Note: the PDK is modified. The flow below ran on IHP SG13G2 with a modified .lib file, in which the cells' delays, pin capacitances and power were randomly rescaled. The results are therefore not those of the original IHP SG13G2. The other PDK files (.lef, .gds, wire RC) are unchanged.

$ cat config.mk
export PLATFORM = ihp-sg13g2
export DESIGN_NAME = imem_loader
export DESIGN_NICKNAME = d
export VERILOG_FILES = /design/src/rtl/imem_loader.sv
export SDC_FILE = /design/constraint.sdc
export NUM_CORES = 1
export LEC_CHECK = 0
export ABC_CLOCK_PERIOD_IN_PS = 1050
export BUFFER_PORTS_ARGS = -buffer_cell sg13g2_buf_2
export CAP_MARGIN = 20
export CORE_AREA = 18 18 198 147
export CTS_CLUSTER_DIAMETER = 120
export DETAILED_ROUTE_END_ITERATION = 10
export DIE_AREA = 0 0 216 165
export GPL_ROUTABILITY_DRIVEN = 0
export LIB_FILES = /design/modified/sg13g2_stdcell_typ_1p20V_25C.lib
export PLACE_DENSITY = 0.51
export SYNTH_ARGS = -nofsm -noshare
export SYNTH_HDL_FRONTEND = slang
export SYNTH_SLANG_ARGS = --single-unit
$ cat constraint.sdc
create_clock -name clock -period 1.05 [get_ports clock]
set_input_delay 0.1575 -clock clock [delete_from_list [all_inputs] [get_ports clock]]
set_output_delay 0.1575 -clock clock [all_outputs]
set_load 0.01 [all_outputs]
$ cat src/rtl/imem_loader.sv
// Instruction-memory program loader: receives a framed byte stream (length, N data bytes, checksum),
// writes the data bytes to sequential addresses, and holds the core until a good frame has loaded.
module imem_loader #(
    parameter int ADDR_W = 8,
    parameter int DATA_W = 8
) (
    input  logic              clock,
    input  logic              reset,
    input  logic              start,
    input  logic [7:0]        in_data,
    input  logic              in_valid,
    output logic              in_ready,
    output logic              wr_en,
    output logic [ADDR_W-1:0] wr_addr,
    output logic [DATA_W-1:0] wr_data,
    output logic              cpu_hold,
    output logic              done,
    output logic              error,
    output logic [ADDR_W-1:0] word_count
);

    typedef enum logic [2:0] {
        S_IDLE,
        S_LEN,
        S_DATA,
        S_CHK,
        S_DONE,
        S_ERROR
    } state_t;

    localparam logic [ADDR_W-1:0] ADDR_ONE = ADDR_W'(1);
    localparam logic [ADDR_W-1:0] ADDR_MAX = '1;

    state_t r_state;
    state_t w_state_next;

    logic [8:0]        r_remain;
    logic [7:0]        r_acc;
    logic [ADDR_W-1:0] r_addr_ctr;
    logic [ADDR_W-1:0] r_wr_addr;
    logic [DATA_W-1:0] r_wr_data;
    logic [ADDR_W-1:0] r_word_count;
    logic              r_wr_en;
    logic              r_in_ready;
    logic              r_done;
    logic              r_error;
    logic              r_cpu_hold;

    logic              w_xfer;
    logic              w_wr_fire;
    logic              w_last_data;
    logic [7:0]        w_chk_sum;
    logic [8:0]        w_frame_len;

    assign w_xfer      = in_valid & r_in_ready;
    assign w_wr_fire   = w_xfer & (r_state == S_DATA) & ~start;
    assign w_last_data = (r_remain == 9'd1);
    assign w_chk_sum   = r_acc + in_data;
    // A length byte of zero encodes a full 256-word frame.
    assign w_frame_len = (in_data == 8'd0) ? 9'd256 : {1'b0, in_data};

    always_ff @(posedge clock) begin
        if (reset) begin
            r_state <= S_IDLE;
        end else begin
            r_state <= w_state_next;
        end
    end

    always_comb begin
        w_state_next = r_state;
        if (start) begin
            w_state_next = S_LEN;
        end else begin
            case (r_state)
                S_IDLE:  w_state_next = S_IDLE;
                S_LEN: begin
                    if (w_xfer) w_state_next = S_DATA;
                end
                S_DATA: begin
                    if (w_xfer && w_last_data) w_state_next = S_CHK;
                end
                S_CHK: begin
                    if (w_xfer) w_state_next = (w_chk_sum == 8'd0) ? S_DONE : S_ERROR;
                end
                S_DONE:  w_state_next = S_DONE;
                S_ERROR: w_state_next = S_ERROR;
                default: w_state_next = S_IDLE;
            endcase
        end
    end

    // Status outputs are registered from the next state so they line up with the state register.
    always_ff @(posedge clock) begin
        if (reset) begin
            r_in_ready <= 1'b0;
            r_done     <= 1'b0;
            r_error    <= 1'b0;
            r_cpu_hold <= 1'b1;
            r_wr_en    <= 1'b0;
        end else begin
            r_in_ready <= (w_state_next == S_LEN) || (w_state_next == S_DATA) ||
                          (w_state_next == S_CHK);
            r_done     <= (w_state_next == S_DONE);
            r_error    <= (w_state_next == S_ERROR);
            r_cpu_hold <= (w_state_next != S_DONE);
            r_wr_en    <= w_wr_fire;
        end
    end

    always_ff @(posedge clock) begin
        if (reset) begin
            r_remain     <= 9'd0;
            r_acc        <= 8'd0;
            r_addr_ctr   <= '0;
            r_wr_addr    <= '0;
            r_wr_data    <= '0;
            r_word_count <= '0;
        end else if (start) begin
            // A restart discards any byte accepted in this cycle along with its write.
            r_remain     <= 9'd0;
            r_acc        <= 8'd0;
            r_addr_ctr   <= '0;
            r_wr_addr    <= '0;
            r_word_count <= '0;
        end else begin
            if (w_xfer && (r_state == S_LEN)) begin
                r_remain <= w_frame_len;
                r_acc    <= 8'd0;
            end
            if (w_wr_fire) begin
                r_remain   <= r_remain - 9'd1;
                r_acc      <= w_chk_sum;
                r_wr_addr  <= r_addr_ctr;
                r_wr_data  <= DATA_W'(in_data);
                r_addr_ctr <= r_addr_ctr + ADDR_ONE;
                if (r_word_count != ADDR_MAX) begin
                    r_word_count <= r_word_count + ADDR_ONE;
                end
            end
        end
    end

    assign in_ready   = r_in_ready;
    assign wr_en      = r_wr_en;
    assign wr_addr    = r_wr_addr;
    assign wr_data    = r_wr_data;
    assign cpu_hold   = r_cpu_hold;
    assign done       = r_done;
    assign error      = r_error;
    assign word_count = r_word_count;

endmodule

$ cat ihp-sg13g2_excerpts/config.mk
# From ihp-sg13g2/config.mk (excerpt)
# A value set with ?= is a default, which the design's own settings replace.
export DONT_USE_CELLS += \
sg13g2_lgcp_1 \
sg13g2_sighold \
sg13g2_slgcp_1 \
sg13g2_dfrbp_2
export CORE_MARGIN ?= 17.5
export PLACE_DENSITY ?= 0.65
export MIN_ROUTING_LAYER    ?= Metal2
export MAX_ROUTING_LAYER    ?= Metal5
$ cat ihp-sg13g2_excerpts/tech.lef
# From ihp-sg13g2/lef/sg13g2_tech.lef (excerpt)
LAYER Metal2
  TYPE ROUTING ;
  DIRECTION VERTICAL ;
  PITCH 0.48 ;
  WIDTH 0.20 ;
END Metal2
LAYER Metal3
  TYPE ROUTING ;
  DIRECTION HORIZONTAL ;
  PITCH 0.42 ;
  WIDTH 0.20 ;
END Metal3
LAYER Metal4
  TYPE ROUTING ;
  DIRECTION VERTICAL ;
  PITCH 0.48 ;
  WIDTH 0.20 ;
END Metal4
LAYER Metal5
  TYPE ROUTING ;
  DIRECTION HORIZONTAL ;
  PITCH 0.42 ;
  WIDTH 0.20 ;
END Metal5
# From ihp-sg13g2/lef/sg13g2_stdcell.lef (excerpt)
SITE CoreSite
  CLASS CORE ;
  SIZE 0.48 BY 3.78 ;
END CoreSite
$ cat ihp-sg13g2_excerpts/setRC.tcl
# From ihp-sg13g2/setRC.tcl (excerpt)
# Resistance in kohm and capacitance in pF, per um of wire. Final timing uses extracted values instead.
set_layer_rc -layer Metal2 -resistance 2.53519E-03 -capacitance 1.69121E-04
set_layer_rc -layer Metal3 -resistance 1.54329E-03 -capacitance 1.82832E-04
set_layer_rc -layer Metal4 -resistance 6.31424E-04 -capacitance 1.66454E-04
set_layer_rc -layer Metal5 -resistance 6.84051E-04 -capacitance 8.57431E-05
set_wire_rc -signal -resistance 2.07259E-03 -capacitance 1.73072E-04
set_wire_rc -clock -resistance 2.48603E-03 -capacitance 1.44812E-04
$ cat ihp-sg13g2_excerpts/modified/cells.lib
/* Modified .lib (not the original IHP SG13G2 values) */
/* An excerpt, not the whole library; the values are the modified ones that the flow read. Cells:
   for some kinds of gate, the type with the most total area after synthesis of run 1. It also
   covers part of the worst setup path after layout of run 1. Some of that path's arcs have their
   delay table, with only the index points near the path's slews and loads. Where several tables fit
   an arc's edges, the slowest sets its delay; tables that set no delay on this path are left out.
   Further tables are examples, with their first few index points only. Everything else is left out.
   */
/* /design/modified/sg13g2_stdcell_typ_1p20V_25C.lib (modified) */
library (sg13g2_stdcell_typ_1p20V_25C) {
  delay_model : table_lookup;
  capacitive_load_unit (1,pf);
  leakage_power_unit : "1pW";
  time_unit : "1ns";
  voltage_unit : "1V";
  input_threshold_pct_fall : 50;
  input_threshold_pct_rise : 50;
  nom_voltage : 1.2;
  output_threshold_pct_fall : 50;
  output_threshold_pct_rise : 50;
  slew_lower_threshold_pct_fall : 20;
  slew_lower_threshold_pct_rise : 20;
  slew_upper_threshold_pct_fall : 80;
  slew_upper_threshold_pct_rise : 80;
  power_lut_template (POWER_7x7ds1) {
    variable_1 : input_transition_time;
    variable_2 : total_output_net_capacitance;
  }
  lu_table_template (TIMING_DELAY_7x7ds1) {
    variable_1 : input_net_transition;
    variable_2 : total_output_net_capacitance;
  }
  power_lut_template (passive_POWER_7x1ds1) {
    variable_1 : input_transition_time;
  }
  cell (sg13g2_a21oi_1) {
    area : 9.072;
    cell_leakage_power : 121.346;
    pin (Y) {
      direction : "output";
      function : "!((A1*A2)+B1)";
      internal_power () {
        related_pin : "B1";
        rise_power (POWER_7x7ds1) {
          index_1 ("0.0186, 0.0966, 0.174");
          index_2 ("0.001, 0.0234");
          values ( \
            "0.00154335, 0.00185128", \
            "0.00150244, 0.00168001", \
            "0.00160842, 0.00162732" \
          );
        }
      }
    }
    pin (A1) {
      direction : "input";
      capacitance : 0.00364684;
      rise_capacitance : 0.00361296;
      fall_capacitance : 0.00368072;
    }
    pin (A2) {
      direction : "input";
      capacitance : 0.00368988;
      rise_capacitance : 0.00374594;
      fall_capacitance : 0.00363382;
    }
    pin (B1) {
      direction : "input";
      capacitance : 0.00348273;
      rise_capacitance : 0.00356805;
      fall_capacitance : 0.00339743;
    }
  }
  cell (sg13g2_a22oi_1) {
    area : 10.8486;
    pin (Y) {
      direction : "output";
      function : "!((A1*A2)+(B1*B2))";
      timing () {
        related_pin : "B2";
        timing_sense : negative_unate;
        timing_type : combinational;
        when : "(A1 * !A2)";
        cell_rise (TIMING_DELAY_7x7ds1) {
          index_1 ("0.0186, 0.0966");
          index_2 ("0.001, 0.0234");
          values ( \
            "0.0361688, 0.134156", \
            "0.0567715, 0.160323" \
          );
        }
      }
    }
    pin (A1) {
      direction : "input";
      capacitance : 0.00375537;
      rise_capacitance : 0.00372749;
      fall_capacitance : 0.00378325;
    }
    pin (A2) {
      direction : "input";
      capacitance : 0.00374578;
      rise_capacitance : 0.00380794;
      fall_capacitance : 0.00368364;
    }
    pin (B1) {
      direction : "input";
      capacitance : 0.00367582;
      rise_capacitance : 0.00384181;
      fall_capacitance : 0.00350985;
    }
    pin (B2) {
      direction : "input";
      capacitance : 0.00364862;
      rise_capacitance : 0.00372534;
      fall_capacitance : 0.00357192;
    }
  }
  cell (sg13g2_and2_1) {
    area : 9.072;
    cell_leakage_power : 200.911;
    pin (X) {
      direction : "output";
      function : "(A*B)";
      timing () {
        related_pin : "A";
        timing_sense : positive_unate;
        timing_type : combinational;
        cell_rise (TIMING_DELAY_7x7ds1) {
          index_1 ("0.0186, 0.0966, 0.174");
          index_2 ("0.001, 0.0234, 0.039");
          values ( \
            "0.0424304, 0.0864525, 0.114422", \
            "0.0630318, 0.107677, 0.135598", \
            "0.076551, 0.121725, 0.149791" \
          );
        }
      }
    }
    pin (A) {
      direction : "input";
      capacitance : 0.00256799;
      rise_capacitance : 0.00256981;
      fall_capacitance : 0.00256615;
    }
    pin (B) {
      direction : "input";
      capacitance : 0.00256148;
      rise_capacitance : 0.00261539;
      fall_capacitance : 0.00250757;
    }
  }
  cell (sg13g2_buf_1) {
    area : 7.2576;
    cell_leakage_power : 216.221;
    pin (X) {
      direction : "output";
      function : "A";
      timing () {
        related_pin : "A";
        timing_sense : positive_unate;
        timing_type : combinational;
        cell_rise (TIMING_DELAY_7x7ds1) {
          index_1 ("0.0186, 0.0966, 0.174, 0.3294");
          index_2 ("0.001, 0.0234, 0.039");
          values ( \
            "0.0506949, 0.117621, 0.162069", \
            "0.0846338, 0.152213, 0.196733", \
            "0.105864, 0.174195, 0.21863", \
            "0.135566, 0.206758, 0.25111" \
          );
        }
      }
    }
    pin (A) {
      direction : "input";
      capacitance : 0.00285187;
      rise_capacitance : 0.00288884;
      fall_capacitance : 0.0028149;
    }
  }
  cell (sg13g2_dfrbpq_1) {
    area : 48.9888;
    cell_leakage_power : 495.201;
    pin (Q) {
      direction : "output";
      function : "IQ";
    }
    pin (CLK) {
      direction : "input";
      capacitance : 0.00288047;
      rise_capacitance : 0.00308812;
      fall_capacitance : 0.0026382;
      internal_power () {
        rise_power (passive_POWER_7x1ds1) {
          index_1 ("0.0186, 0.0966");
          values ( \
            "0.0113782, 0.0109803" \
          );
        }
      }
    }
    pin (D) {
      direction : "input";
      capacitance : 0.0014764;
      rise_capacitance : 0.00146591;
      fall_capacitance : 0.00148691;
    }
    pin (RESET_B) {
      direction : "input";
      capacitance : 0.00529013;
      rise_capacitance : 0.00530045;
      fall_capacitance : 0.00528152;
    }
    ff (IQ,IQN) {
      clear : "RESET_B'";
      clocked_on : "CLK";
      next_state : "D";
    }
  }
  cell (sg13g2_dfrbpq_2) {
    area : 50.8032;
    pin (Q) {
      direction : "output";
      function : "IQ";
      timing () {
        related_pin : "CLK";
        timing_sense : non_unate;
        timing_type : rising_edge;
        cell_rise (TIMING_DELAY_7x7ds1) {
          index_1 ("0.0186, 0.0966");
          index_2 ("0.001, 0.0468");
          values ( \
            "0.102162, 0.145939", \
            "0.125067, 0.168839" \
          );
        }
      }
    }
    pin (CLK) {
      direction : "input";
      capacitance : 0.00289022;
      rise_capacitance : 0.00309823;
      fall_capacitance : 0.00264754;
    }
    pin (D) {
      direction : "input";
      capacitance : 0.00148021;
      rise_capacitance : 0.00146986;
      fall_capacitance : 0.00149057;
    }
    pin (RESET_B) {
      direction : "input";
      capacitance : 0.00533595;
      rise_capacitance : 0.00534672;
      fall_capacitance : 0.00532697;
    }
    ff (IQ,IQN) {
      clear : "RESET_B'";
      clocked_on : "CLK";
      next_state : "D";
    }
  }
  cell (sg13g2_inv_1) {
    area : 5.4432;
    cell_leakage_power : 87.5744;
    pin (Y) {
      direction : "output";
      function : "!(A)";
      timing () {
        related_pin : "A";
        timing_sense : negative_unate;
        timing_type : combinational;
        cell_rise (TIMING_DELAY_7x7ds1) {
          index_1 ("0.0186, 0.0966, 0.174");
          index_2 ("0.001, 0.0234, 0.039");
          values ( \
            "0.0176856, 0.0730113, 0.110198", \
            "0.0342567, 0.109546, 0.148214", \
            "0.042535, 0.138486, 0.181664" \
          );
        }
      }
    }
    pin (A) {
      direction : "input";
      capacitance : 0.00246601;
      rise_capacitance : 0.00251051;
      fall_capacitance : 0.00242151;
    }
  }
  cell (sg13g2_mux2_1) {
    area : 18.144;
    cell_leakage_power : 371.972;
    pin (X) {
      direction : "output";
      function : "(!S*A0)+(S*A1)";
      timing () {
        related_pin : "A0";
        timing_sense : positive_unate;
        timing_type : combinational;
        cell_rise (TIMING_DELAY_7x7ds1) {
          index_1 ("0.0186, 0.0966");
          index_2 ("0.001, 0.0234, 0.039");
          values ( \
            "0.0474351, 0.0898365, 0.116489", \
            "0.068758, 0.111359, 0.138069" \
          );
        }
      }
    }
    pin (A0) {
      direction : "input";
      capacitance : 0.00314202;
      rise_capacitance : 0.00319;
      fall_capacitance : 0.00309403;
    }
    pin (A1) {
      direction : "input";
      capacitance : 0.00325961;
      rise_capacitance : 0.0033074;
      fall_capacitance : 0.00321182;
    }
    pin (S) {
      direction : "input";
      capacitance : 0.00570685;
      rise_capacitance : 0.00575915;
      fall_capacitance : 0.00565455;
    }
  }
  cell (sg13g2_nand2_1) {
    area : 7.2576;
    cell_leakage_power : 96.6823;
    pin (Y) {
      direction : "output";
      function : "!(A*B)";
      timing () {
        related_pin : "A";
        timing_sense : negative_unate;
        timing_type : combinational;
        cell_rise (TIMING_DELAY_7x7ds1) {
          index_1 ("0.0186, 0.0966, 0.174");
          index_2 ("0.001, 0.0234, 0.039");
          values ( \
            "0.0170385, 0.0651452, 0.097572", \
            "0.0327792, 0.0971347, 0.130718", \
            "0.0406345, 0.122481, 0.160076" \
          );
        }
      }
      internal_power () {
        related_pin : "B";
        rise_power (POWER_7x7ds1) {
          index_1 ("0.0186, 0.0966");
          index_2 ("0.001, 0.0234");
          values ( \
            "0.00145779, 0.00156805", \
            "0.00134379, 0.00146632" \
          );
        }
      }
    }
    pin (A) {
      direction : "input";
      capacitance : 0.0031168;
      rise_capacitance : 0.00316185;
      fall_capacitance : 0.00307176;
    }
    pin (B) {
      direction : "input";
      capacitance : 0.00321637;
      rise_capacitance : 0.00334371;
      fall_capacitance : 0.00308902;
    }
  }
  cell (sg13g2_nor2_1) {
    area : 7.2576;
    cell_leakage_power : 99.5082;
    pin (Y) {
      direction : "output";
      function : "!(A+B)";
    }
    pin (A) {
      direction : "input";
      capacitance : 0.00346638;
      rise_capacitance : 0.00343389;
      fall_capacitance : 0.00349887;
    }
    pin (B) {
      direction : "input";
      capacitance : 0.00332773;
      rise_capacitance : 0.00341176;
      fall_capacitance : 0.00324369;
    }
  }
  cell (sg13g2_nor4_2) {
    area : 21.7728;
    pin (Y) {
      direction : "output";
      function : "!(A+B+C+D)";
      timing () {
        related_pin : "A";
        timing_sense : negative_unate;
        timing_type : combinational;
        cell_rise (TIMING_DELAY_7x7ds1) {
          index_1 ("0.0186, 0.0966");
          index_2 ("0.001, 0.0468");
          values ( \
            "0.0622742, 0.216224", \
            "0.0765296, 0.230787" \
          );
        }
      }
    }
    pin (A) {
      direction : "input";
      capacitance : 0.00656512;
      rise_capacitance : 0.00648928;
      fall_capacitance : 0.00664096;
    }
    pin (B) {
      direction : "input";
      capacitance : 0.00651756;
      rise_capacitance : 0.00649778;
      fall_capacitance : 0.00653733;
    }
    pin (C) {
      direction : "input";
      capacitance : 0.00646615;
      rise_capacitance : 0.00649817;
      fall_capacitance : 0.00643413;
    }
    pin (D) {
      direction : "input";
      capacitance : 0.00630873;
      rise_capacitance : 0.0065193;
      fall_capacitance : 0.00609816;
    }
  }
  cell (sg13g2_o21ai_1) {
    area : 9.072;
    cell_leakage_power : 217.821;
    pin (Y) {
      direction : "output";
      function : "!((A1+A2)*B1)";
      timing () {
        related_pin : "A1";
        timing_sense : negative_unate;
        timing_type : combinational;
        cell_rise (TIMING_DELAY_7x7ds1) {
          index_1 ("0.0186, 0.0966, 0.174");
          index_2 ("0.001, 0.0234, 0.039");
          values ( \
            "0.0481259, 0.161011, 0.238308", \
            "0.0686508, 0.184343, 0.261844", \
            "0.0819965, 0.204311, 0.282095" \
          );
        }
      }
    }
    pin (A1) {
      direction : "input";
      capacitance : 0.00316926;
      rise_capacitance : 0.00325633;
      fall_capacitance : 0.00308218;
    }
    pin (A2) {
      direction : "input";
      capacitance : 0.00314016;
      rise_capacitance : 0.00331589;
      fall_capacitance : 0.00296444;
    }
    pin (B1) {
      direction : "input";
      capacitance : 0.00301705;
      rise_capacitance : 0.00310164;
      fall_capacitance : 0.00293246;
    }
  }
  cell (sg13g2_or2_1) {
    area : 9.072;
    cell_leakage_power : 226.343;
    pin (X) {
      direction : "output";
      function : "(A+B)";
    }
    pin (A) {
      direction : "input";
      capacitance : 0.00234531;
      rise_capacitance : 0.00233634;
      fall_capacitance : 0.00235428;
    }
    pin (B) {
      direction : "input";
      capacitance : 0.00218226;
      rise_capacitance : 0.00223151;
      fall_capacitance : 0.00213301;
    }
  }
  cell (sg13g2_or4_1) {
    area : 14.5152;
    pin (X) {
      direction : "output";
      function : "(A+B+C+D)";
      timing () {
        related_pin : "B";
        timing_sense : positive_unate;
        timing_type : combinational;
        cell_fall (TIMING_DELAY_7x7ds1) {
          index_1 ("0.0186, 0.0966");
          index_2 ("0.001, 0.0234, 0.039");
          values ( \
            "0.126927, 0.187781, 0.216646", \
            "0.145496, 0.206459, 0.235451" \
          );
        }
      }
    }
    pin (A) {
      direction : "input";
      capacitance : 0.00245846;
      rise_capacitance : 0.00247097;
      fall_capacitance : 0.00244595;
    }
    pin (B) {
      direction : "input";
      capacitance : 0.00237229;
      rise_capacitance : 0.00240564;
      fall_capacitance : 0.00233896;
    }
    pin (C) {
      direction : "input";
      capacitance : 0.00234117;
      rise_capacitance : 0.0023896;
      fall_capacitance : 0.00229275;
    }
    pin (D) {
      direction : "input";
      capacitance : 0.00226318;
      rise_capacitance : 0.00236224;
      fall_capacitance : 0.00216411;
    }
  }
  cell (sg13g2_tiehi) {
    area : 7.2576;
    cell_leakage_power : 112.068;
    pin (L_HI) {
      direction : "output";
      function : "1";
    }
  }
  cell (sg13g2_xnor2_1) {
    area : 14.5152;
    pin (Y) {
      direction : "output";
      function : "!(A^B)";
      timing () {
        related_pin : "B";
        timing_sense : positive_unate;
        timing_type : combinational;
        when : "A";
        cell_fall (TIMING_DELAY_7x7ds1) {
          index_1 ("0.0186, 0.0966");
          index_2 ("0.001, 0.0234");
          values ( \
            "0.0402863, 0.0913864", \
            "0.0582165, 0.110668" \
          );
        }
      }
    }
    pin (A) {
      direction : "input";
      capacitance : 0.00545314;
      rise_capacitance : 0.00548533;
      fall_capacitance : 0.00542094;
    }
    pin (B) {
      direction : "input";
      capacitance : 0.00493566;
      rise_capacitance : 0.00495632;
      fall_capacitance : 0.004915;
    }
  }
  cell (sg13g2_xor2_1) {
    area : 14.5152;
    cell_leakage_power : 323.43;
    pin (X) {
      direction : "output";
      function : "(A^B)";
    }
    pin (A) {
      direction : "input";
      capacitance : 0.00557291;
      rise_capacitance : 0.00563924;
      fall_capacitance : 0.00550657;
    }
    pin (B) {
      direction : "input";
      capacitance : 0.00498154;
      rise_capacitance : 0.00506027;
      fall_capacitance : 0.00490282;
    }
  }
}
# results with the modified .lib
# The excerpt's cells in the synthesized netlist of run 1
# lib_cell n total_area_um2
set synth_cell_usage {}
lappend synth_cell_usage {dfrbpq_1 57 2792.4}
lappend synth_cell_usage {a21oi_1 41 372.0}
lappend synth_cell_usage {nand2_1 45 326.6}
lappend synth_cell_usage {nor2_1 42 304.8}
lappend synth_cell_usage {xor2_1 17 246.8}
lappend synth_cell_usage {o21ai_1 19 172.4}
lappend synth_cell_usage {xnor2_1 10 145.2}
lappend synth_cell_usage {a22oi_1 10 108.5}
lappend synth_cell_usage {buf_1 13 94.3}
lappend synth_cell_usage {and2_1 9 81.6}
lappend synth_cell_usage {or2_1 8 72.6}
lappend synth_cell_usage {inv_1 10 54.4}
lappend synth_cell_usage {or4_1 3 43.5}
lappend synth_cell_usage {mux2_1 2 36.3}
lappend synth_cell_usage {nor4_2 1 21.8}
lappend synth_cell_usage {tiehi 1 7.3}
lappend synth_cell_usage {{types not in the excerpt (14)} 66 696.7}
lappend synth_cell_usage {total 354 5577.1}

# Slew, load and delay along the final worst setup path of run 1
# With extracted wires. A load is pins plus wire; the timer also models wire resistance, so a delay can differ from the table's value at that load.
dict set report layout_launch {
  path_type {reg2reg}
  launch_clk_at_ns 0.3316
}
# lib_cell pins edges wire_delay_in_ns input_slew_ns output_load_pF arc_delay_ns t_out_ns
set layout_arcs {}
lappend layout_arcs {dfrbpq_2 {CLK -> Q} {rise -> rise} 0.0000 0.0297 0.0239 0.1272 0.4588}
lappend layout_arcs {a22oi_1 {A1 -> Y} {rise -> fall} 0.0003 0.0367 0.0146 0.0822 0.5412}
lappend layout_arcs {or4_1 {B -> X} {fall -> fall} 0.0001 0.0788 0.0058 0.1542 0.6956}
lappend layout_arcs {a22oi_1 {B2 -> Y} {fall -> rise} 0.0000 0.0346 0.0222 0.1339 0.8295}
lappend layout_arcs {buf_1 {A -> X} {rise -> rise} 0.0001 0.1597 0.0044 0.1122 0.9419}
lappend layout_arcs {a21oi_1 {A1 -> Y} {rise -> fall} 0.0000 0.0335 0.0057 0.0484 0.9903}
lappend layout_arcs {xnor2_1 {B -> Y} {fall -> fall} 0.0000 0.0398 0.0164 0.0804 1.0707}
lappend layout_arcs {nor4_2 {A -> Y} {fall -> rise} 0.0001 0.0627 0.0098 0.1001 1.1709}
lappend layout_arcs {a21o_1 {A2 -> X} {rise -> rise} 0.0000 0.0794 0.0025 0.0853 1.2563}
dict set report layout_capture {
  arrival_time_ns 1.2563
  required_ns 1.3152
  setup_slack_ns 0.0589
}

# results with the modified .lib
==> results of run 1 <==
[cells in the mapped netlist, drive strengths merged]
| master | number | share of area |
|---|---|---|
| a21o | 2 | 0.0046 |
| nor2b | 4 | 0.0065 |
| nor2 | 42 | 0.055 |
| xor2 | 17 | 0.044 |
| tiehi | 1 | 0.0013 |
| a221oi | 6 | 0.016 |
| or4 | 3 | 0.0078 |
| nand2b | 5 | 0.0081 |
| nand4 | 5 | 0.0098 |
| buf | 14 | 0.019 |
| and2 | 9 | 0.015 |
| nand2 | 46 | 0.061 |
| o21ai | 19 | 0.031 |
| inv | 10 | 0.0098 |
| a22oi | 10 | 0.019 |
| xnor2 | 10 | 0.026 |
| nor4 | 10 | 0.021 |
| or2 | 8 | 0.013 |
| or3 | 2 | 0.0049 |
| and4 | 2 | 0.0052 |
| dfrbpq | 57 | 0.50 |
| nand3 | 10 | 0.016 |
| nor3 | 16 | 0.026 |
| and3 | 3 | 0.0068 |
| a21oi | 41 | 0.067 |
| mux2 | 2 | 0.0065 |
[cells in the final DEF, fill, tap and decap left out]
master / synthesis / routed
sg13g2_dlygate4sd3_1: 0 / 3
sg13g2_buf_8: 0 / 1
sg13g2_nor4_1: 9 / 8
sg13g2_nand3_1: 10 / 10
sg13g2_a22oi_1: 10 / 10
sg13g2_or3_1: 1 / 1
sg13g2_buf_16: 0 / 16
sg13g2_nor2_1: 42 / 42
sg13g2_and4_1: 2 / 2
sg13g2_tiehi: 1 / 57
sg13g2_a21oi_1: 41 / 41
sg13g2_a21o_1: 2 / 2
sg13g2_nand2b_1: 5 / 5
sg13g2_buf_1: 13 / 42
sg13g2_xor2_1: 17 / 17
sg13g2_or4_1: 3 / 3
sg13g2_and3_1: 3 / 3
sg13g2_nand4_1: 5 / 5
sg13g2_nor4_2: 1 / 2
sg13g2_o21ai_1: 19 / 19
sg13g2_dfrbpq_1: 57 / 54
sg13g2_mux2_1: 2 / 2
sg13g2_dfrbpq_2: 0 / 3
sg13g2_and2_1: 9 / 9
sg13g2_nand2_2: 1 / 1
sg13g2_buf_2: 1 / 47
sg13g2_nand2_1: 45 / 45
sg13g2_a221oi_1: 6 / 6
sg13g2_or3_2: 1 / 1
sg13g2_nor3_1: 16 / 16
sg13g2_inv_1: 10 / 10
sg13g2_or2_1: 8 / 8
sg13g2_buf_4: 0 / 1
sg13g2_nor2b_1: 4 / 4
sg13g2_xnor2_1: 10 / 10
[cells by family (layout without fill, tap and decap cells)]
family                    Yosys count  in the layout
and+or+nand+nor                   165            165
AOI/OAI and AO/OA                  78             78
DFF                                57             57
xor gates and xnor gates           27             27
buffers and inverters              24            120
muxes                               2              2
other                               1             57
[where the power goes]
part / switching [mW] / internal, mW
clock network: 0.984 / 2.37
registers: 0.00887 / 3.03
logic: 0.138 / 0.0640
total: 1.13 / 5.47
[state kept, by name, summed over array words and instances, names as in the netlist, 3 cells and up]
name        flops
r_acc           8
r_addr_ctr      8
r_remain        9
r_state         3
word_count      8
wr_addr         8
wr_data         8
[area by class of cell]
class,count,area share
inverters,10,0.00732
repair buffers,86,0.100
multi-input cells,272,0.354
clock buffers,24,0.108
flip-flops and latches,57,0.376
tie cells,57,0.0556
[through the flow]
step                cell area, sq um  total power [mW]   util  TNS (ps)
floorplan                       5980              3.18      -         0
global placement                6550              3.26  0.292         0
detailed placement              6550              3.26  0.292     -47.3
CTS                             7400              6.67  0.330         0
global route                    7440              6.80  0.332     -1.74
finish                          7440              6.60  0.332         0
[critical path: stages (launching register included)]
cell	delay (ps)
sg13g2_dfrbpq_2	130
sg13g2_a22oi_1	80
sg13g2_or4_1	150
sg13g2_a22oi_1	130
sg13g2_buf_1	110
sg13g2_a21oi_1	50
sg13g2_xnor2_1	80
sg13g2_nor4_2	100
sg13g2_a21o_1	90
[worst paths after layout]
check | start | endpoint | slack [ps]
setup / recovery | r_acc[0] | done | 60
hold / removal | in_valid | r_state[1] | 50
setup reg to reg | r_acc[0] | done | 60
hold reg to reg | wr_data[6] | wr_data[6] | 190
[layer usage]
metal | up-vias | wire length (um) | track usage
Metal5 | - | 0 | 0
Metal4 | 0 | 212 | 0
Metal3 | 44 | 5910 | 0.0836
Metal2 | 1224 | 5850 | 0.108
Metal1 | 1522 | - | -
[what timing repair did]
action	4_1_cts	5_1_grt
gates resized for setup	0	6
endpoints found under the hold margin	4	0
setup endpoints to repair	0	5
setup buffers	0	3
hold buffers	3	0
==> impl_metrics.prom, run 1 <==
# TYPE chip_impl_metric gauge
chip_impl_metric{name="synth_mux_area_frac",unit=""} 0.00651
chip_impl_metric{name="place_hpwl",unit="mm"} 9.28
chip_impl_metric{name="power.leakage",unit="nW"} 1830
chip_impl_metric{name="grt_pass1_wl",unit="mm"} 18.7
chip_impl_metric{name="clk_latency",unit="ps"} 340
chip_impl_metric{name="initial_utilization",unit=""} 0.249
chip_impl_metric{name="synth_compound_gate_area_share",unit=""} 0.137
chip_impl_metric{name="synthesis.instances",unit=""} 354
chip_impl_metric{name="max-cap-violations",unit=""} 0
chip_impl_metric{name="grt_max_degree",unit=""} 17
chip_impl_info{name="cts_tree",value="built"} 1
chip_impl_metric{name="cts.clk_slew.worst_paths",unit="ps"} 30
chip_impl_metric{name="synth.avg_cell_area",unit="sq um"} 15.8
chip_impl_metric{name="fp.dieH",unit="um"} 165
chip_impl_metric{name="regArea",unit="sq mm"} 0.00280
chip_impl_info{name="status",value="complete, but fails checks"} 1
chip_impl_metric{name="worst_slack",unit="ps"} 58.9
chip_impl_metric{name="period_minus_slack",unit="ps"} 991
chip_impl_metric{name="count_of_vias_placed_by_the_detailed_router",unit=""} 2790
chip_impl_metric{name="fp-row-count",unit=""} 33
chip_impl_metric{name="netlist_area",unit="sq mm"} 0.00558
chip_impl_metric{name="worst-path-max-fanout",unit=""} 5
chip_impl_metric{name="synthToLayoutAreaGrowth",unit="%"} 33.4
chip_impl_metric{name="grt_util_all_layers",unit=""} 0.0472
chip_impl_info{name="setup.worst_path.end_class",value="flop"} 1
chip_impl_metric{name="synth_seq_cells",unit=""} 57
chip_impl_metric{name="clock.fmax",unit="MHz"} 1010
chip_impl_metric{name="synth.distinct_cells",unit=""} 30
chip_impl_metric{name="power-per-cell-area",unit="mW/mm^2"} 887
chip_impl_metric{name="number_of_cells_on_the_worst_reg_to_reg_path",unit=""} 8
chip_impl_metric{name="ys_seq_area_frac",unit=""} 0.501
chip_impl_metric{name="arrival_time_at_the_worst_endpoint",unit="ps"} 1260
chip_impl_metric{name="detail_route.drc_violations",unit=""} 0
chip_impl_info{name="setup.worst_path.class",value="flop to flop"} 1
chip_impl_metric{name="top_level_ports",unit=""} 41
chip_impl_metric{name="num_antenna_cells",unit=""} 0
chip_impl_metric{name="number_of_fill_cells_in_the_layout",unit=""} 1489
chip_impl_metric{name="final_min_period_over_clock_period",unit=""} 0.944
chip_impl_info{name="holdCritPathClass",value="input port to flop"} 1
chip_impl_metric{name="multi_input_comb_area",unit="sq mm"} 0.00263
chip_impl_metric{name="die_width",unit="um"} 216
chip_impl_metric{name="h_tree_levels",unit=""} 4
chip_impl_info{name="cp-start-kind",value="flop"} 1
chip_impl_info{name="violations",value="fanout limit"} 1
chip_impl_metric{name="worst_hold_slack",unit="ps"} 51.0
chip_impl_metric{name="post_layout_nonfiller_instances",unit=""} 506
chip_impl_metric{name="timing_worst_slew_pin_value",unit="ps"} 217
chip_impl_metric{name="numCtsBuffers",unit=""} 17
chip_impl_metric{name="drtIter0Drc",unit=""} 131
chip_impl_metric{name="ys.warnings.count",unit=""} 1
chip_impl_metric{name="fin_nets",unit=""} 513
chip_impl_metric{name="max_slew_margin",unit=""} 0.914
chip_impl_metric{name="clock_sink_count",unit=""} 57
chip_impl_metric{name="skew",unit="ps"} 6.43
chip_impl_metric{name="taps",unit=""} 0
chip_impl_metric{name="placement.setup.worst_slack",unit="ps"} -25.9
chip_impl_info{name="synth_comb_area_leader",value="simple AND/OR/NAND/NOR gates"} 1
chip_impl_metric{name="grt_antenna_before_repair",unit=""} 0
chip_impl_metric{name="number_of_max_fanout_violations_in_the_final_report",unit=""} 1
chip_impl_metric{name="drt.antenna.violating_nets",unit=""} 0
chip_impl_metric{name="timing.final.setup_violations",unit=""} 0
chip_impl_metric{name="totalWireLength",unit="mm"} 12.0
chip_impl_metric{name="avgRoutedWirePerCell",unit="um"} 23.7
chip_impl_info{name="clock-root-buffer",value="sg13g2_buf_8"} 1
chip_impl_metric{name="die_area",unit="sq mm"} 0.0356
chip_impl_metric{name="xor_xnor_share_of_the_synthesized_area",unit=""} 0.0703
chip_impl_metric{name="grt.overflow.total",unit=""} 0
chip_impl_metric{name="drive_gt1_frac",unit=""} 0.142
chip_impl_metric{name="hold_violations",unit=""} 0
chip_impl_metric{name="cts_max_path_buffers",unit=""} 2
chip_impl_metric{name="vdd_drop_max",unit="mV"} 9.28
chip_impl_metric{name="fp.coreArea",unit="sq mm"} 0.0224
chip_impl_metric{name="place_inst",unit=""} 476
chip_impl_metric{name="hold_path_depth",unit=""} 4
chip_impl_metric{name="cp_data_required_time",unit="ps"} 1320
chip_impl_metric{name="detail_route.first_pass.iterations",unit=""} 4
chip_impl_metric{name="place.port_buffers",unit=""} 40
chip_impl_info{name="rsz0062_at_grt",value="yes"} 1
chip_impl_metric{name="grt_pass1_vias",unit=""} 2925
chip_impl_metric{name="synth_simple_gate_area_frac",unit=""} 0.256
chip_impl_metric{name="vias_per_cell",unit=""} 5.51
chip_impl_metric{name="drv_slew",unit=""} 0
(Power assumes the default switching activity.)
==> run 2: changes to the inputs <==
Settings changed: CORE_AREA 18 18 198 147 to 18 18 136 104, CTS_BUF_LIST set to sg13g2_buf_4 sg13g2_buf_8, DIE_AREA 0 0 216 165 to 0 0 154 122, PLACE_DENSITY 0.51 to 0.91.
# results with the modified .lib
==> run 2 against run 1 <==
The flow still finishes with violations (fanout limit); flip-flop and latch count unchanged; power fell by 22%; combinational power is essentially flat; critical path depth decreased by 1; cell area is 5.2% lower; sequential share of layout area rose by 2.1 points; fmax is 0.69% lower; non-clock buffer count is 3 lower; critical path type unchanged; highest routed layer unchanged.
==> impl_metrics.prom, run 2 (same netlist as run 1, synthesis figures left out) <==
# TYPE chip_impl_metric gauge
chip_impl_metric{name="vias_per_cell",unit=""} 5.91
chip_impl_metric{name="final_min_period_over_clock_period",unit=""} 0.950
chip_impl_metric{name="clock.fmax",unit="MHz"} 1000
chip_impl_metric{name="sequential_group_share_of_total_power",unit=""} 0.593
chip_impl_metric{name="tns",unit="ps"} 0
chip_impl_metric{name="flip_flop_count_of_the_largest_register_after_layout",unit=""} 9
chip_impl_metric{name="timing_worst_slew_pin_value",unit="ps"} 248
chip_impl_metric{name="number_of_fill_cells_in_the_layout",unit=""} 463
chip_impl_info{name="worst_path_most_repeated_cell",value="sg13g2_a22oi_1"} 1
chip_impl_metric{name="grt_pass1_wl",unit="mm"} 17.7
chip_impl_metric{name="drt.antenna.violating_nets",unit=""} 0
chip_impl_info{name="kind_of_cell_with_the_highest_combined_delay_on_the_critical_path",value="compound AO/OA/AOI/OAI gates"} 1
chip_impl_metric{name="hold_path_depth",unit=""} 4
chip_impl_metric{name="total_power",unit="mW"} 5.12
chip_impl_metric{name="layout.cell_area.non_filler",unit="sq mm"} 0.00705
chip_impl_metric{name="worst-r2r-setup-slack",unit="ps"} 50
chip_impl_info{name="setup.worst_path.end_class",value="flop"} 1
chip_impl_metric{name="taps",unit=""} 0
chip_impl_metric{name="count_of_vias_placed_by_the_detailed_router",unit=""} 2971
chip_impl_info{name="clock-root-buffer",value="sg13g2_buf_4"} 1
chip_impl_metric{name="detail_route.drc_violations",unit=""} 0
chip_impl_metric{name="grt_max_degree",unit=""} 17
chip_impl_metric{name="totalWireLength",unit="mm"} 11.2
chip_impl_metric{name="h_tree_levels",unit=""} 4
chip_impl_metric{name="fp.coreArea",unit="sq mm"} 0.00978
chip_impl_metric{name="top_level_ports",unit=""} 41
chip_impl_metric{name="initial_utilization",unit=""} 0.570
chip_impl_info{name="timing.hold.worst_endpoint",value="in_ready"} 1
chip_impl_metric{name="cts_max_path_buffers",unit=""} 2
chip_impl_info{name="holdCritPathClass",value="input port to flop"} 1
chip_impl_metric{name="die_area",unit="sq mm"} 0.0188
chip_impl_metric{name="worst-path-max-fanout",unit=""} 5
chip_impl_metric{name="cts.clk_slew.worst_paths",unit="ps"} 30
chip_impl_metric{name="max_slew_margin",unit=""} 0.901
chip_impl_info{name="mostFrequentLayoutCell",value="sg13g2_tiehi"} 1
chip_impl_metric{name="numCtsBuffers",unit=""} 17
chip_impl_metric{name="die_width",unit="um"} 154
chip_impl_metric{name="fp.dieH",unit="um"} 122
chip_impl_metric{name="cp_data_required_time",unit="ps"} 1350
chip_impl_metric{name="hold_violations",unit=""} 0
chip_impl_metric{name="worstSetupPathDepth",unit=""} 7
chip_impl_metric{name="comb_power_share",unit=""} 0.040
chip_impl_metric{name="grt.overflow.total",unit=""} 0
chip_impl_metric{name="max-cap-violations",unit=""} 0
chip_impl_metric{name="number_of_max_fanout_violations_in_the_final_report",unit=""} 1
chip_impl_info{name="registers.top_by_ff_count",value="r_remain"} 1
chip_impl_metric{name="timing.final.setup_violations",unit=""} 0
chip_impl_metric{name="netSwitchingFraction",unit=""} 0.167
chip_impl_metric{name="clock_sink_count",unit=""} 57
chip_impl_metric{name="fin_nets",unit=""} 510
chip_impl_metric{name="drv_slew",unit=""} 0
chip_impl_info{name="critical_path.cell_chain",value="a22oi_1 -> or4_1 -> a22oi_1 -> a221oi_1 -> o21ai_1 -> xnor2_1 -> a21o_1"} 1
chip_impl_info{name="status",value="complete, but fails checks"} 1
chip_impl_metric{name="grt_util_all_layers",unit=""} 0.0847
chip_impl_metric{name="grt_antenna_before_repair",unit=""} 0
chip_impl_info{name="violations",value="fanout limit"} 1
chip_impl_info{name="cts_tree",value="built"} 1
chip_impl_metric{name="fp-row-count",unit=""} 22
chip_impl_info{name="cpMaxStageDelayCell",value="sg13g2_or4_1"} 1
chip_impl_metric{name="skew",unit="ps"} 5.79
chip_impl_metric{name="switching_power",unit="uW"} 855
chip_impl_info{name="commonest_cells_after_routing_fill_and_taps_aside",value="sg13g2_tiehi (57), sg13g2_dfrbpq_1 (54), sg13g2_nand2_1 (45), sg13g2_buf_2 (44), sg13g2_nor2_1 (42)"} 1
chip_impl_metric{name="grt_pass1_vias",unit=""} 2874
chip_impl_info{name="r2r_end",value="done"} 1
chip_impl_metric{name="avgRoutedWirePerCell",unit="um"} 22.3
chip_impl_info{name="cp-start-kind",value="flop"} 1
chip_impl_metric{name="placedInstanceArea",unit="sq mm"} 0.00650
chip_impl_metric{name="num_antenna_cells",unit=""} 0
chip_impl_metric{name="power.share.clock",unit=""} 0.367
chip_impl_metric{name="power.leakage",unit="nW"} 357
chip_impl_metric{name="drtIter0Drc",unit=""} 193
chip_impl_metric{name="critical-path-max-stage-delay",unit="ps"} 160
chip_impl_metric{name="vdd_drop_max",unit="mV"} 14.1
chip_impl_metric{name="p_int",unit="mW"} 4.27
chip_impl_info{name="timing.hold.worst.start",value="start"} 1
chip_impl_metric{name="detail_route.first_pass.iterations",unit=""} 4
chip_impl_metric{name="period_minus_slack",unit="ps"} 998
chip_impl_info{name="r2r-start",value="r_acc[1]"} 1
chip_impl_metric{name="power-per-cell-area",unit="mW/mm^2"} 726
chip_impl_metric{name="buffering_stage_count_on_the_worst_path_with_inverters_included",unit=""} 0
chip_impl_metric{name="number_of_cells_on_the_worst_reg_to_reg_path",unit=""} 7
chip_impl_metric{name="drive_gt1_frac",unit=""} 0.137
chip_impl_metric{name="clk_latency",unit="ps"} 370
chip_impl_metric{name="place.port_buffers",unit=""} 40
chip_impl_metric{name="synthToLayoutAreaGrowth",unit="%"} 26.4
chip_impl_metric{name="arrival_time_at_the_worst_endpoint",unit="ps"} 1290
chip_impl_metric{name="place_hpwl",unit="mm"} 8.40
chip_impl_info{name="setup.worst_path.class",value="flop to flop"} 1
==> run 2: changes by cell type in the layout (fill, tap and decap cells not counted), sizes merged <==
cell,before,now
buf,107,96
inv,10,17
dlygate4sd3,3,4
==> run 2: area by class of cell <==
cell class / instances / area, sq um / share of cell area
flip-flops and latches: 57 / 2800 / 0.397
multi-input cells: 272 / 2630 / 0.373
repair buffers: 83 / 726 / 0.103
tie cells: 57 / 414 / 0.0587
clock buffers: 17 / 392 / 0.0556
inverters: 10 / 54.4 / 0.00772
clock inverters: 7 / 38.1 / 0.00540
==> run 2: metal layers <==
| metal | track usage | wire length (um) | share of wire |
|---|---|---|---|
| Metal5 | 0 | 0 | 0 |
| Metal4 | 0.00747 | 966 | 0.086 |
| Metal3 | 0.123 | 4490 | 0.40 |
| Metal2 | 0.224 | 5740 | 0.51 |
==> run 2: through the flow <==
stage	util	hold WS [ps]	instances	setup slack, ps
floorplan	-	170	410	137
global placement	0.665	180	470	24.0
detailed placement	0.665	184	470	-65.3
CTS	0.716	0.847	498	16.3
global route	0.721	4.79	503	-0.590
finish	0.721	24.1	503	52.0
==> run 2: worst reg2reg max path, stage by stage, from the launching register on <==
cell,delay (ps)
sg13g2_dfrbpq_2,130
sg13g2_a22oi_1,80
sg13g2_or4_1,160
sg13g2_a22oi_1,150
sg13g2_a221oi_1,90
sg13g2_o21ai_1,100
sg13g2_xnor2_1,130
sg13g2_a21o_1,110
==> run 2: worst max path at each step <==
stage	startpoint	end	slack (ps)
2_1_floorplan	in_data[0]	done	140
3_3_place_gp	in_data[1]	r_acc[5]	20
3_5_place_dp	in_data[1]	r_acc[5]	-70
4_1_cts	r_acc[0]	r_acc[5]	20
5_1_grt	r_acc[1]	error	-0.6
6_report	r_acc[1]	done	50
==> run 2: what timing repair did <==
item                                   in CTS  in global routing
setup endpoints to repair                   0                  9
setup buffers                               0                  5
endpoints found under the hold margin       6                  0
hold buffers                                4                  0
gates resized for setup                     0                  4
==> run 2: power by group through the flow <==
stage	clock, mW	sequential [mW]	combinational (mW)
2_1_floorplan	0	3.07	0.110
3_3_place_gp	0	3.07	0.180
3_5_place_dp	0	3.07	0.185
4_1_cts	1.92	3.04	0.196
5_1_grt	2.01	3.04	0.226
6_report	1.88	3.04	0.205
==> run 3: changes to the inputs <==
Settings changed: REMOVE_ABC_BUFFERS set to 1.
# results with the modified .lib
==> run 3 against run 2 <==
Global-route usage up 0.50 points; largest cell class unchanged; the flow still finishes with violations (fanout limit); critical path type is now input port to flop; largest power group unchanged; non-clock buffer count grew 7; critical path depth rose by 2; clock power about the same.
==> impl_metrics.prom, run 3 (same netlist as run 1, synthesis figures left out) <==
# TYPE chip_impl_metric gauge
chip_impl_metric{name="worst_hold_slack",unit="ps"} 29.8
chip_impl_metric{name="placement.setup.worst_slack",unit="ps"} -31.9
chip_impl_metric{name="fp-row-count",unit=""} 22
chip_impl_metric{name="detail_route.first_pass.iterations",unit=""} 4
chip_impl_metric{name="timing.final.setup_violations",unit=""} 0
chip_impl_metric{name="period_minus_slack",unit="ps"} 996
chip_impl_metric{name="initial_utilization",unit=""} 0.570
chip_impl_info{name="clock-root-buffer",value="sg13g2_buf_4"} 1
chip_impl_metric{name="skew",unit="ps"} 2.87
chip_impl_info{name="rsz0062_at_grt",value="yes"} 1
chip_impl_metric{name="vias_per_cell",unit=""} 5.93
chip_impl_metric{name="number_of_fill_cells_in_the_layout",unit=""} 490
chip_impl_metric{name="count_of_vias_placed_by_the_detailed_router",unit=""} 3026
chip_impl_metric{name="place_hpwl",unit="mm"} 8.70
chip_impl_metric{name="top_level_ports",unit=""} 41
chip_impl_metric{name="grt_pass1_vias",unit=""} 2991
chip_impl_metric{name="power.leakage",unit="nW"} 333
chip_impl_metric{name="synthToLayoutAreaGrowth",unit="%"} 28.4
chip_impl_metric{name="power-per-cell-area",unit="mW/mm^2"} 717
chip_impl_metric{name="avgRoutedWirePerCell",unit="um"} 22.8
chip_impl_metric{name="cts_max_path_buffers",unit=""} 2
chip_impl_metric{name="worst_slack",unit="ps"} 53.7
chip_impl_metric{name="numCtsBuffers",unit=""} 17
chip_impl_metric{name="grt_antenna_before_repair",unit=""} 0
chip_impl_metric{name="arrival_time_at_the_worst_endpoint",unit="ps"} 1300
chip_impl_metric{name="fp.coreArea",unit="sq mm"} 0.00978
chip_impl_metric{name="max_slew_margin",unit=""} 0.889
chip_impl_info{name="mostFrequentLayoutCell",value="sg13g2_tiehi"} 1
chip_impl_metric{name="drive_gt1_frac",unit=""} 0.141
chip_impl_metric{name="grt_max_degree",unit=""} 17
chip_impl_metric{name="grt_util_all_layers",unit=""} 0.0898
chip_impl_metric{name="timing_worst_slew_pin_value",unit="ps"} 279
chip_impl_metric{name="taps",unit=""} 0
chip_impl_info{name="cpMaxStageDelayCell",value="sg13g2_dlygate4sd3_1"} 1
chip_impl_metric{name="worst-path-max-fanout",unit=""} 7
chip_impl_metric{name="place.port_buffers",unit=""} 40
chip_impl_info{name="registers.top_by_ff_count",value="r_remain"} 1
chip_impl_metric{name="fp.dieH",unit="um"} 122
chip_impl_metric{name="die_area",unit="sq mm"} 0.0188
chip_impl_metric{name="clk_latency",unit="ps"} 370
chip_impl_metric{name="detail_route.drc_violations",unit=""} 0
chip_impl_metric{name="num_antenna_cells",unit=""} 0
chip_impl_info{name="commonest_cells_after_routing_fill_and_taps_aside",value="sg13g2_tiehi (57), sg13g2_dfrbpq_1 (55), sg13g2_buf_2 (46), sg13g2_nand2_1 (45)"} 1
chip_impl_metric{name="grt.overflow.total",unit=""} 0
chip_impl_metric{name="hold_violations",unit=""} 0
chip_impl_metric{name="utilization",unit=""} 0.732
chip_impl_info{name="setup.worst_path.end_class",value="flop"} 1
chip_impl_info{name="cts_tree",value="built"} 1
chip_impl_metric{name="h_tree_levels",unit=""} 4
chip_impl_metric{name="cts.clk_slew.worst_paths",unit="ps"} 30
chip_impl_metric{name="drt.antenna.violating_nets",unit=""} 0
chip_impl_metric{name="tns",unit="ps"} 0
chip_impl_metric{name="drtIter0Drc",unit=""} 162
chip_impl_info{name="cp-start-kind",value="input port"} 1
chip_impl_metric{name="vdd_drop_max",unit="mV"} 9.17
chip_impl_info{name="violations",value="fanout limit"} 1
chip_impl_info{name="status",value="complete, but fails checks"} 1
chip_impl_metric{name="critical-path-max-stage-delay",unit="ps"} 360
chip_impl_metric{name="totalWireLength",unit="mm"} 11.7
chip_impl_metric{name="drv_slew",unit=""} 0
chip_impl_metric{name="max-cap-violations",unit=""} 0
chip_impl_metric{name="grt_pass1_wl",unit="mm"} 18.8
chip_impl_metric{name="multi_input_comb_area",unit="sq mm"} 0.00263
chip_impl_info{name="setup.worst_path.class",value="input port to flop"} 1
chip_impl_metric{name="die_width",unit="um"} 154
chip_impl_metric{name="regArea",unit="sq mm"} 0.00280
chip_impl_metric{name="clock_sink_count",unit=""} 57
chip_impl_metric{name="fin_nets",unit=""} 517
chip_impl_metric{name="final_min_period_over_clock_period",unit=""} 0.949
chip_impl_metric{name="cp_data_required_time",unit="ps"} 1350
chip_impl_metric{name="number_of_max_fanout_violations_in_the_final_report",unit=""} 1
chip_impl_metric{name="clock.fmax",unit="MHz"} 1000
chip_impl_info{name="critical_path.cell_chain",value="dlygate4sd3_1 -> buf_2 -> nand2_2 -> or4_1 -> buf_2 -> nor3_1 -> nand2_1 -> o21ai_1 -> nor3_1"} 1
chip_impl_metric{name="flip_flop_count_of_the_largest_register_after_layout",unit=""} 9
chip_impl_info{name="holdCritPathClass",value="input port to flop"} 1
-- run 3: changes by cell type in the layout (fill, tap and decap cells not counted), sizes merged --
cell,before,now
buf,96,99
dlygate4sd2,0,1
dlygate4sd3,4,7
-- run 3: path summary, 6_finish.rpt --
check                                    from       endpoint  slack (ps)  depth (start not counted)
worst max-delay path                 in_valid    r_remain[5]          50                          9
worst min-delay path                    reset  word_count[6]          30                          4
worst max register to register       r_acc[0]     r_state[0]          80                          7
worst min register to register  word_count[7]  word_count[6]         190                          2
-- run 3: stage by stage --
| step | std cells | total power, mW | cell area [sq um] |
|---|---|---|---|
| after CTS | 507 | 5.16 | 7120 |
| after global routing | 510 | 5.30 | 7160 |
| after global placement | 475 | 3.25 | 6560 |
| after floorplan | 396 | 3.17 | 5880 |
| after detailed placement | 475 | 3.26 | 6560 |
| final | 510 | 5.13 | 7160 |
-- run 3: layout make-up --
class                           count  area share
Inverter                           10     0.00760
Multi-Input combinational cell    272       0.368
Clock buffer                       17      0.0547
Timing Repair Buffer               90       0.116
Clock inverter                      7     0.00532
Sequential cell                    57       0.391
Tie cell                           57      0.0578
-- run 3: power breakdown --
part / total, mW / switching (mW) / internal, mW
combinational: 0.214 / 0.140 / 0.0736
sequential: 3.04 / 0.00850 / 3.03
clock: 1.88 / 0.709 / 1.17
-- run 3: worst max-delay path: cells and delay by family --
kind,cells,cell delay [ps]
buf+inv,3,590
compound gates,1,40
simple gates,5,520
-- run 3: routing by layer --
metal / global-route usage / wire (um) / vias to the layer above
Metal2: 0.248 / 6100 / 1354
Metal5: 0 / 32 / -
Metal4: 0 / 757 / 4
Metal3: 0.129 / 4770 / 140
Metal1: - / - / 1528
-- run 3: what timing repair did --
action                                  in CTS  in global routing
endpoints found under the hold margin       10                  0
setup buffers                                0                  4
gates resized for setup                      0                  7
hold buffers                                 8                  0
endpoints found under the setup margin       0                  9
